### config.mk
export PLATFORM = ihp-sg13g2
export DESIGN_NAME = sipo_deserializer_32_bit
export DESIGN_NICKNAME = d
export VERILOG_FILES = /design/src/rtl/sipo_pkg.sv /design/src/rtl/sipo_output_buffer.sv /design/src/rtl/sipo_deserializer_32_bit.sv
export SDC_FILE = /design/constraint.sdc
export NUM_CORES = 1
export LEC_CHECK = 0
export BUFFER_PORTS_ARGS = -buffer_cell sg13g2_buf_2
export CELL_PAD_IN_SITES_DETAIL_PLACEMENT = 1
export CELL_PAD_IN_SITES_GLOBAL_PLACEMENT = 2
export CORE_MARGIN = 20
export CORE_UTILIZATION = 41
export CTS_BUF_LIST = sg13g2_buf_8
export DETAILED_ROUTE_END_ITERATION = 10
export PLACE_DENSITY = 0.88
export SLEW_MARGIN = 20
export SYNTH_ARGS = -nofsm -noshare
export SYNTH_HDL_FRONTEND = slang
export SYNTH_HIERARCHICAL = 1
export SYNTH_SLANG_ARGS = --single-unit
### constraint.sdc
create_clock -name Clk_In -period 2.4 [get_ports Clk_In]
set_input_delay 0.48 -clock Clk_In [delete_from_list [all_inputs] [get_ports Clk_In]]
set_output_delay 0.48 -clock Clk_In [all_outputs]
set_load 0.02 [all_outputs]
### src/rtl/sipo_pkg.sv
// Shared constants and output-state encoding for the SIPO receiver.
// Optional parity framing is selected by SIPO_PARITY_EN (see top level).
package sipo_pkg;

  localparam int SIPO_DATA_WIDTH = 32;
  localparam int SIPO_CNT_WIDTH  = 6;

  typedef enum logic {
    SIPO_EMPTY,
    SIPO_FULL
  } sipo_out_state_t;

endpackage

### src/rtl/sipo_output_buffer.sv
// Holding register with EMPTY/FULL valid-ready handshake, sticky overrun
// and parity-flag capture. Parity flag input is driven 0 unless SIPO_PARITY_EN.
module sipo_output_buffer
  import sipo_pkg::*;
#(
  parameter int DATA_WIDTH = SIPO_DATA_WIDTH
) (
  input  logic                  clk,
  input  logic                  rst,
  input  logic                  clear,
  input  logic                  load,
  input  logic [DATA_WIDTH-1:0] load_data,
  input  logic                  load_parity_err,
  input  logic                  ready,
  output logic [DATA_WIDTH-1:0] data,
  output logic                  valid,
  output logic                  overrun,
  output logic                  parity_err
);

  sipo_out_state_t       state_reg, state_next;
  logic                  capture;
  logic                  drop;
  logic [DATA_WIDTH-1:0] data_reg;
  logic                  overrun_reg;
  logic                  parity_err_reg;

  always_comb begin
    state_next = state_reg;
    capture    = 1'b0;
    drop       = 1'b0;
    case (state_reg)
      SIPO_EMPTY: begin
        if (load) begin
          capture    = 1'b1;
          state_next = SIPO_FULL;
        end
      end
      SIPO_FULL: begin
        // A word arriving while the consumer takes the old one replaces it with no bubble.
        if (load && ready) begin
          capture = 1'b1;
        end else if (load) begin
          drop = 1'b1;
        end else if (ready) begin
          state_next = SIPO_EMPTY;
        end
      end
      default: state_next = SIPO_EMPTY;
    endcase
  end

  always_ff @(posedge clk or posedge rst) begin
    if (rst) begin
      state_reg      <= SIPO_EMPTY;
      data_reg       <= '0;
      overrun_reg    <= 1'b0;
      parity_err_reg <= 1'b0;
    end else begin
      state_reg <= state_next;
      if (capture) begin
        data_reg       <= load_data;
        parity_err_reg <= load_parity_err;
      end
      if (clear) begin
        overrun_reg <= 1'b0;
      end else if (drop) begin
        overrun_reg <= 1'b1;
      end
    end
  end

  assign data       = data_reg;
  assign valid      = (state_reg == SIPO_FULL);
  assign overrun    = overrun_reg;
  assign parity_err = parity_err_reg;

endmodule

### src/rtl/sipo_deserializer_32_bit.sv
// Serial-in parallel-out receiver: shift register and bit counter feeding a
// valid/ready holding buffer. Define SIPO_PARITY_EN for DATA_WIDTH+1 bit frames with even parity.
module sipo_deserializer_32_bit
  import sipo_pkg::*;
#(
  parameter int DATA_WIDTH = SIPO_DATA_WIDTH,
  parameter bit MSB_FIRST  = 1'b1
) (
  input  logic                      Clk_In,
  input  logic                      Reset_In,
  input  logic                      Serial_Data_In,
  input  logic                      Shift_Enable_In,
  input  logic                      Clear_In,
  output logic [DATA_WIDTH-1:0]     Parallel_Data_Out,
  output logic                      Data_Valid_Out,
  input  logic                      Data_Ready_In,
  output logic [SIPO_CNT_WIDTH-1:0] Bit_Count_Out,
  output logic                      Overrun_Out,
  output logic                      Parity_Error_Out,
  output logic [DATA_WIDTH-1:0]     SIPO_Shift_Register
);

  localparam int CNT_W = $clog2(DATA_WIDTH + 1);
`ifdef SIPO_PARITY_EN
  localparam logic [CNT_W-1:0] LAST_CNT = CNT_W'(DATA_WIDTH);
`else
  localparam logic [CNT_W-1:0] LAST_CNT = CNT_W'(DATA_WIDTH - 1);
`endif

  logic [DATA_WIDTH-1:0] shift_reg;
  logic [CNT_W-1:0]      count_reg;
  logic [DATA_WIDTH-1:0] shifted;
  logic                  accept;
  logic                  at_last;
  logic                  shift_en;
  logic                  complete;
  logic [DATA_WIDTH-1:0] word;
  logic                  word_parity_err;

  assign accept  = Shift_Enable_In & ~Clear_In;
  assign at_last = (count_reg == LAST_CNT);

  generate
    if (MSB_FIRST) begin : g_msb_first
      assign shifted = {shift_reg[DATA_WIDTH-2:0], Serial_Data_In};
    end else begin : g_lsb_first
      assign shifted = {Serial_Data_In, shift_reg[DATA_WIDTH-1:1]};
    end
  endgenerate

`ifdef SIPO_PARITY_EN
  // The parity bit completes the frame but is never shifted into the word.
  assign shift_en        = accept & ~at_last;
  assign complete        = accept & at_last;
  assign word            = shift_reg;
  assign word_parity_err = (^shift_reg) ^ Serial_Data_In;
`else
  assign shift_en        = accept;
  assign complete        = accept & at_last;
  assign word            = shifted;
  assign word_parity_err = 1'b0;
`endif

  always_ff @(posedge Clk_In or posedge Reset_In) begin
    if (Reset_In) begin
      shift_reg <= '0;
      count_reg <= '0;
    end else if (Clear_In) begin
      shift_reg <= '0;
      count_reg <= '0;
    end else if (accept) begin
      count_reg <= at_last ? '0 : count_reg + CNT_W'(1);
      if (shift_en) begin
        shift_reg <= shifted;
      end
    end
  end

  sipo_output_buffer #(
    .DATA_WIDTH(DATA_WIDTH)
  ) u_output_buffer (
    .clk            (Clk_In),
    .rst            (Reset_In),
    .clear          (Clear_In),
    .load           (complete),
    .load_data      (word),
    .load_parity_err(word_parity_err),
    .ready          (Data_Ready_In),
    .data           (Parallel_Data_Out),
    .valid          (Data_Valid_Out),
    .overrun        (Overrun_Out),
    .parity_err     (Parity_Error_Out)
  );

  assign Bit_Count_Out       = SIPO_CNT_WIDTH'(count_reg);
  assign SIPO_Shift_Register = shift_reg;

endmodule
==> results of run 1 <==
-- through the flow --
step	hold WS [ns]	instances	power (mW)	util	cell area, µm²
after floorplan	0.320	246	1.72	-	5580
after CTS	0.301	363	2.58	0.504	6640
after detailed placement	0.293	339	1.74	0.471	6200
final	0.295	363	2.57	0.504	6640
after global routing	0.317	363	2.64	0.504	6640
after global placement	0.274	339	1.73	0.471	6200
-- cell type report --
cell class,instances,area share
clock buffers,17,0.0604
inverters,2,0.00164
flip-flops and latches,73,0.539
multi-input cells,155,0.253
tie cells,1,0.00109
clock inverters,7,0.00574
repair buffers,108,0.139
-- report_power, final --
part	total, mW	switching, mW	internal [mW]
clock network	0.846	0.323	0.523
registers	1.66	0.00479	1.65
logic	0.0622	0.0395	0.0227
-- worst max-delay path: cells and delay by family, from the launching register on --
family,cells,cell delay (ns)
muxes,1,0.17
buffers and inverters,2,0.35
DFF,1,0.23
and+or+nand+nor,3,0.73
-- routing by layer --
layer   part of all wire  track usage
Metal2              0.59        0.163
Metal3              0.41       0.0895
Metal4                 0            0
Metal5                 0            0
-- how the worst min path moves through the flow --
stage | startpoint | end | slack, ns | cells after the start
2_1_floorplan | u_output_buffer/overrun | u_output_buffer/overrun | 0.32 | 2
3_3_place_gp | u_output_buffer/overrun | u_output_buffer/overrun | 0.27 | 2
3_5_place_dp | u_output_buffer/overrun | u_output_buffer/overrun | 0.29 | 2
4_1_cts | u_output_buffer/overrun | u_output_buffer/overrun | 0.30 | 2
5_1_grt | u_output_buffer/overrun | u_output_buffer/overrun | 0.32 | 2
6_report | u_output_buffer/overrun | u_output_buffer/overrun | 0.30 | 2
-- synth_stat cells, types with 3 or more instances --
library cell,count,area [µm²]
dfrbpq_1,73,3580
mux2_1,30,544
buf_8,7,165
nand2_1,32,232
buf_1,3,21.8
a21oi_1,35,318
buf_2,3,27.2
xor2_1,3,43.5
mux2_2,3,59.9
nand3_1,3,27.2
nor2_1,6,43.5
nand2b_1,34,308
-- placed cells by master (no fill, tap or decap), types with 2 or more instances in the layout --
cell type	count
buf_2	78
nand2b_1	34
xor2_1	3
a21oi_1	35
dfrbpq_1	73
mux2_1	30
nand2_1	32
buf_1	30
nor2_1	6
nand3_1	3
inv_1	9
nand2_2	2
buf_8	17
mux2_2	3
-- cells by family after synthesis --
| logic type | after synthesis | synth area share |
|---|---|---|
| simple gates | 82 | 0.124 |
| mux | 33 | 0.108 |
| flops | 73 | 0.641 |
| other cells | 1 | 0.00130 |
| xor+xnor | 4 | 0.0104 |
| buf+inv | 17 | 0.0566 |
| compound gates | 36 | 0.0585 |
==> impl_metrics.env, run 1 <==
export IMPL_netlist_instances=246
export IMPL_setup_ws_ns=0.803
export IMPL_rrSetupSlack_ns=0.80
export IMPL_hold_buffers=0
export IMPL_io_buffers=78
export IMPL_track_usage=0.0608
export IMPL_tightest_slew_ns=0.320
export IMPL_timing_setup_tns_ns=0
export IMPL_yosys_warnings=4
export IMPL_r2r_cells=6
export IMPL_metal4WireLength_um=0
export IMPL_max_cap_violations=0
export IMPL_start_util=0.424
export IMPL_grt_pass1_wl_mm=16.3
export IMPL_postCtsSetupRepairBufs=0
export IMPL_cpMaxStageDelayCell="nor4_1"
export IMPL_dr_wl_metal3_mm=4.25
export IMPL_insertion_delay_ns=0.23
export IMPL_ys_ff_latch=73
export IMPL_finalWirelength_mm=10.3
export IMPL_place_gp_congestion=0.501
export IMPL_crit_fanout=8
export IMPL_rsz0062_at_grt="no"
export IMPL_worst_setup_path_type="reg2reg"
export IMPL_viasPerCell=5.71
export IMPL_hold_viol=0
export IMPL_finalNetCount=364
export IMPL_root_buffer="buf_8"
export IMPL_num_antenna_cells=0
export IMPL_numCtsBuffers=17
export IMPL_fin_crit_ns=1.60
export IMPL_grt_max_degree=17
export IMPL_slowest_delay_ns=0.32
export IMPL_cts_resized=0
export IMPL_ioPinCount=79
export IMPL_period_share=0.666
export IMPL_grt_overflow_total=0
export IMPL_multi_input_area_mm2=0.00168
export IMPL_cts_tree="done"
export IMPL_arrival_ns=1.70
export IMPL_hp_class="reg2reg"
export IMPL_syn_nets=252
export IMPL_ys_seq_area_frac=0.641
export IMPL_fmax_mhz=626
export IMPL_die_area_mm2=0.0245
export IMPL_outcome="complete, but fails checks"
export IMPL_clk_path_buf_depth=2
export IMPL_fill_cells=854
export IMPL_yosysUniqueCellTypes=23
export IMPL_crit_start="Bit_Count_Out[1]"
export IMPL_die_h_um=157
export IMPL_vias=2072
export IMPL_rows=30
export IMPL_dp_slack_ns=0.589
export IMPL_drt_iter0_markers=90
export IMPL_cellPowerDensity_mw_per_mm2=386
export IMPL_leakage_nw=416
export IMPL_start_kind="flop"
export IMPL_synth_area_mm2=0.00558
export IMPL_cts_reportedPaths_clkPinSlew_ns=0.03
export IMPL_antenna_found_initial=0
export IMPL_hpwl_mm=8.14
export IMPL_first_pass_iters=3
export IMPL_cts_sinks=73
export IMPL_dieWidth_um=157
export IMPL_end_kind="flop"
export IMPL_max_slew_margin=0.873
export IMPL_fanout_violations=1
export IMPL_setup_viol=0
export IMPL_grt_pass1_vias=2339
export IMPL_r2r_start="Bit_Count_Out[1]"
export IMPL_post_drt_wl_per_cell_um=28.5
export IMPL_drc=0
export IMPL_core_mm2=0.0132
export IMPL_peakVddDrop_v=0.00523
export IMPL_ant_nets=0
export IMPL_critical_path_endpoint="u_output_buffer/data[11]"
export IMPL_syn2layout_area_growth_pct=19.0
export IMPL_path_cells="nand3_1, nor4_1, nand2_2, buf_1, buf_1, mux2_1"
export IMPL_avgSynthCellArea_um2=22.7
export IMPL_wl_metal2_mm=6.09
export IMPL_tap_cells=0
export IMPL_drive_gt1_frac=0.278
export IMPL_final_max_slew_violation_count=0
export IMPL_violations="fanout limit"
export IMPL_htree_levels=4
export IMPL_seqCellArea_mm2=0.00358
export IMPL_cp_required_ns=2.50
export IMPL_crit_top_cell="buf_1"
export IMPL_rr_endpoint="u_output_buffer/data[11]"
export IMPL_skew_ns=0.00567
export IMPL_synth_ff_type="dfrbpq_1"
(Power assumes the default switching activity.)
==> run 2, diff against run 1 <==
- CORE_UTILIZATION: 41 -> 35
- PLACE_DENSITY: 0.88 -> 0.8
- clock period: 2.4 -> 1.37 ns (I/O delays scaled with it)
==> impl_metrics.env, run 2 (synthesized netlist as in run 1, its figures left out) <==
export IMPL_drive_gt1_frac=0.296
export IMPL_num_antenna_cells=0
export IMPL_leakage_nw=536
export IMPL_end_kind="flop"
export IMPL_metal4WireLength_um=23
export IMPL_place_gp_congestion=0.505
export IMPL_fill_cells=1007
export IMPL_ant_nets=0
export IMPL_grt_pass1_vias=2285
export IMPL_antenna_found_initial=0
export IMPL_cpMaxStageDelayCell="dfrbpq_1"
export IMPL_track_usage=0.0520
export IMPL_start_util=0.367
export IMPL_first_pass_iters=4
export IMPL_drc=0
export IMPL_die_h_um=166
export IMPL_arrival_ns=1.40
export IMPL_outcome="complete, but fails checks"
export IMPL_fmax_mhz=774
export IMPL_crit_start="Bit_Count_Out[1]"
export IMPL_grt_pass1_wl_mm=16.2
export IMPL_hold_viol=0
export IMPL_hpwl_mm=8.02
export IMPL_seqCellArea_mm2=0.00358
export IMPL_r2r_start="Bit_Count_Out[1]"
export IMPL_worstHoldStart="Clear_In"
export IMPL_htree_levels=4
export IMPL_layout_common_cells="82 x buf_2, 73 x dfrbpq_1, 35 x a21oi_1, 34 x nand2b_1, 32 x nand2_1"
export IMPL_max_slew_margin=0.896
export IMPL_postCtsSetupRepairBufs=0
export IMPL_insertion_delay_ns=0.23
export IMPL_skew_ns=0.00693
export IMPL_tap_cells=0
export IMPL_combPwrFrac=0.027
export IMPL_dieWidth_um=166
export IMPL_swShare=0.144
export IMPL_crit_buf_inv=2
export IMPL_placed_area_mm2=0.00632
export IMPL_core_mm2=0.0152
export IMPL_slowest_delay_ns=0.23
export IMPL_wl_metal2_mm=6.12
export IMPL_crit_fanout=7
export IMPL_drt_iter0_markers=102
export IMPL_stdcell_count=372
export IMPL_tightest_slew_ns=0.261
export IMPL_cts_tree="done"
export IMPL_hold_buffers=0
export IMPL_final_max_slew_violation_count=0
export IMPL_p_switching_uw=646
export IMPL_fin_total_pwr_mw=4.50
export IMPL_root_buffer="buf_8"
export IMPL_period_share=0.943
export IMPL_share_seq_of_total_power=0.644
export IMPL_start_kind="flop"
export IMPL_finalNetCount=373
export IMPL_cts_resized=0
export IMPL_multi_input_area_mm2=0.00169
export IMPL_vias=2073
export IMPL_peakVddDrop_v=0.00951
export IMPL_fin_crit_ns=1.29
export IMPL_final_area_mm2=0.00677
export IMPL_die_area_mm2=0.0276
export IMPL_numCtsBuffers=17
export IMPL_fanout_violations=1
export IMPL_dr_wl_metal3_mm=4.21
export IMPL_final_common_cell="buf_2"
export IMPL_worst_setup_path_type="reg2reg"
export IMPL_ioPinCount=79
export IMPL_grt_max_degree=17
export IMPL_grt_overflow_total=0
export IMPL_cp_top_family="simple AND/OR/NAND/NOR gates"
export IMPL_setup_viol=0
export IMPL_hp_class="in2reg"
export IMPL_cp_required_ns=1.48
export IMPL_cts_reportedPaths_clkPinSlew_ns=0.03
export IMPL_syn2layout_area_growth_pct=21.3
export IMPL_max_cap_violations=0
export IMPL_cts_sinks=73
export IMPL_io_buffers=78
export IMPL_placed_cells=348
export IMPL_clk_path_buf_depth=2
export IMPL_cellPowerDensity_mw_per_mm2=665
export IMPL_pwr_share_clk=0.329
export IMPL_path_cells="nand3_1, nor4_2, nand2_2, buf_4, buf_1, mux2_2"
export IMPL_finalWirelength_mm=10.4
export IMPL_post_drt_wl_per_cell_um=27.8
export IMPL_internal_power_mw=3.86
export IMPL_violations="fanout limit"
export IMPL_viasPerCell=5.57
export IMPL_rows=32
-- run 2: cell count changes in the layout (fill, tap and decap cells not counted), sizes merged --
cell / delta
buf: +9
-- run 2: worst paths after layout --
check                                            to  slack, ns  depth (start not counted)
max                         u_output_buffer/data[0]       0.08                          6
min                                Bit_Count_Out[4]       0.22                          2
max reg2reg                 u_output_buffer/data[0]       0.08                          6
min reg2reg                 u_output_buffer/overrun       0.28                          2
max in group asynchronous  u_output_buffer/data[21]       0.60                          3
min in group asynchronous   SIPO_Shift_Register[14]       0.42                          3
-- run 2: power groups by stage --
| stage | clock, mW | sequential [mW] | combinational [mW] |
|---|---|---|---|
| floorplan | 0 | 2.93 | 0.0885 |
| global placement | 0 | 2.93 | 0.120 |
| detailed placement | 0 | 2.93 | 0.123 |
| CTS | 1.52 | 2.90 | 0.123 |
| global route | 1.59 | 2.90 | 0.134 |
| finish | 1.48 | 2.90 | 0.121 |
-- run 2: metal layers --
metal   global-route usage  vias to the layer above  share of wire
Metal1                   -                     1126              -
Metal2               0.138                      940           0.59
Metal3              0.0771                        7           0.41
Metal4                   0                        0         0.0022
Metal5                   0                        -              0
-- run 2: cell type report --
cell class | instances | area share
multi-input combinational | 155 | 0.250
timing repair buffer | 117 | 0.154
clock buffer | 17 | 0.0592
clock inverter | 7 | 0.00563
tie | 1 | 0.00107
sequential | 73 | 0.528
inverter | 2 | 0.00161
-- run 2: worst register-to-register path: stages, from the launching register on --
cell,delay (ns)
dfrbpq_1,0.23
nand3_1,0.17
nor4_2,0.22
nand2_2,0.12
buf_4,0.13
buf_1,0.14
mux2_2,0.16
-- run 2: stage by stage --
step / hold WS [ns] / setup WS [ns] / TNS (ns) / utilization
detailed placement: 0.275 / 0.00833 / 0 / 0.415
finish: 0.221 / 0.0784 / 0 / 0.445
CTS: 0.197 / 0.0343 / 0 / 0.444
global route: 0.216 / -0.0151 / -0.0303 / 0.445
global placement: 0.275 / 0.0750 / 0 / 0.415
floorplan: 0.320 / 0.101 / 0 / -
==> run 3, diff against run 2 <==
- CORE_ASPECT_RATIO: default -> 0.8
==> impl_metrics.env, run 3 (synthesized netlist as in run 1, its figures left out) <==
export IMPL_postCtsSetupRepairBufs=0
export IMPL_grt_pass1_vias=2419
export IMPL_end_kind="flop"
export IMPL_arrival_ns=1.31
export IMPL_grt_overflow_total=0
export IMPL_vias=2124
export IMPL_cts_reportedPaths_clkPinSlew_ns=0.03
export IMPL_worstHoldStart="Clear_In"
export IMPL_max_cap_violations=0
export IMPL_wl_metal2_mm=5.66
export IMPL_hpwl_mm=8.18
export IMPL_hold_end="Bit_Count_Out[4]"
export IMPL_syn2layout_area_growth_pct=21.9
export IMPL_core_mm2=0.0154
export IMPL_rsz0062_at_grt="no"
export IMPL_dieWidth_um=181
export IMPL_io_buffers=78
export IMPL_ant_nets=0
export IMPL_final_max_slew_violation_count=0
export IMPL_grt_pass1_wl_mm=16.9
export IMPL_tightest_slew_ns=0.243
export IMPL_cts_tree="done"
export IMPL_fill_cells=1026
export IMPL_dr_wl_metal3_mm=4.94
export IMPL_rrSetupSlack_ns=0.16
export IMPL_final_area_mm2=0.00680
export IMPL_crit_fanout=8
export IMPL_hold_path_depth=2
export IMPL_cellPowerDensity_mw_per_mm2=665
export IMPL_skew_ns=0.00665
export IMPL_hp_class="in2reg"
export IMPL_place_gp_congestion=0.527
export IMPL_path_cells="nand3_1, nor4_2, nand2_2, buf_8, buf_2, mux2_1"
export IMPL_placed_cells=352
export IMPL_first_pass_iters=4
export IMPL_numCtsBuffers=17
export IMPL_r2r_cells=6
export IMPL_r2r_start="Bit_Count_Out[3]"
export IMPL_timing_setup_tns_ns=0
export IMPL_fin_crit_ns=1.21
export IMPL_finalNetCount=377
export IMPL_metal4WireLength_um=18
export IMPL_seqCellArea_mm2=0.00358
export IMPL_tap_cells=0
export IMPL_cts_sinks=73
export IMPL_multi_input_area_mm2=0.00169
export IMPL_drt_iter0_markers=109
export IMPL_fanout_violations=1
export IMPL_antenna_found_initial=0
export IMPL_placed_area_mm2=0.00635
export IMPL_layout_common_cells="82 x buf_2, 73 x dfrbpq_1, 35 x a21oi_1, 35 x buf_1, 34 x nand2b_1"
export IMPL_num_antenna_cells=0
export IMPL_fmax_mhz=830
export IMPL_violations="fanout limit"
export IMPL_cpMaxStageDelayCell="dfrbpq_1"
export IMPL_fin_util=0.441
export IMPL_outcome="complete, but fails checks"
export IMPL_peakVddDrop_v=0.00511
export IMPL_cp_required_ns=1.47
export IMPL_start_util=0.362
export IMPL_setup_viol=0
export IMPL_track_usage=0.0547
export IMPL_start_kind="flop"
export IMPL_final_common_cell="buf_2"
export IMPL_post_drt_wl_per_cell_um=28.3
export IMPL_leakage_nw=546
export IMPL_die_h_um=153
export IMPL_worst_setup_path_type="reg2reg"
export IMPL_rr_endpoint="u_output_buffer/data[13]"
export IMPL_rows=29
export IMPL_htree_levels=4
export IMPL_period_share=0.880
export IMPL_stdcell_count=376
export IMPL_insertion_delay_ns=0.23
export IMPL_ioPinCount=79
export IMPL_holdWs_ns=0.196
export IMPL_hold_viol=0
export IMPL_clk_path_buf_depth=2
export IMPL_max_slew_margin=0.903
export IMPL_grt_max_degree=17
export IMPL_drive_gt1_frac=0.293
export IMPL_finalWirelength_mm=10.6
export IMPL_viasPerCell=5.65
export IMPL_drc=0
export IMPL_root_buffer="buf_8"
export IMPL_slowest_delay_ns=0.21
export IMPL_die_area_mm2=0.0277
-- run 3: changes by cell type in the layout (fill, tap and decap cells not counted) --
cell   before  now
buf_1      31   35
-- run 3: critical path: cells and delay by family, from the launching register on --
kind,cells,cell delay [ns]
and+or+nand+nor,3,0.45
muxes,1,0.16
buffers and inverters,2,0.25
DFF,1,0.21
-- run 3: power by group --
| part | internal, mW | total [mW] | switching [mW] |
|---|---|---|---|
| clock network | 0.917 | 1.50 | 0.581 |
| registers | 2.89 | 2.90 | 0.00416 |
| logic | 0.0474 | 0.125 | 0.0771 |
-- run 3: what timing repair did --
item / CTS / global route
hold buffers: 0 / 0
endpoints found under the setup margin: 0 / 3
gates resized for setup: 0 / 1
-- run 3: worst max path at each step --
stage	startpoint	endpoint	slack, ns	depth (start not counted)
2_1_floorplan	Shift_Enable_In	u_output_buffer/data[10]	0.10	7
3_3_place_gp	Shift_Enable_In	SIPO_Shift_Register[11]	0.1	7
3_5_place_dp	Shift_Enable_In	SIPO_Shift_Register[13]	0.08	7
4_1_cts	Bit_Count_Out[3]	u_output_buffer/data[13]	0.11	6
5_1_grt	Bit_Count_Out[3]	u_output_buffer/data[10]	0.08	6
6_report	Bit_Count_Out[3]	u_output_buffer/data[13]	0.16	6
-- run 3: cell type report --
class,instances,share of cell area
Multi-Input combinational cell,155,0.249
Clock inverter,7,0.00560
Clock buffer,17,0.0590
Sequential cell,73,0.526
Tie cell,1,0.00107
Timing Repair Buffer,121,0.158
Inverter,2,0.00160
-- run 3: layer usage --
layer	track usage	part of all wire	up-vias
Metal3	0.0926	0.47	4
Metal1	-	-	1140
Metal5	0	0	-
Metal4	0	0.0017	0
Metal2	0.130	0.53	980
-- run 3: per-stage QoR --
| step | power [mW] | setup WS [ns] |
|---|---|---|
| 3_3_place_gp | 3.05 | 0.0976 |
| 3_5_place_dp | 3.05 | 0.0751 |
| 6_report | 4.52 | 0.165 |
| 5_1_grt | 4.65 | 0.0781 |
| 4_1_cts | 4.56 | 0.106 |
| 2_1_floorplan | 3.02 | 0.101 |
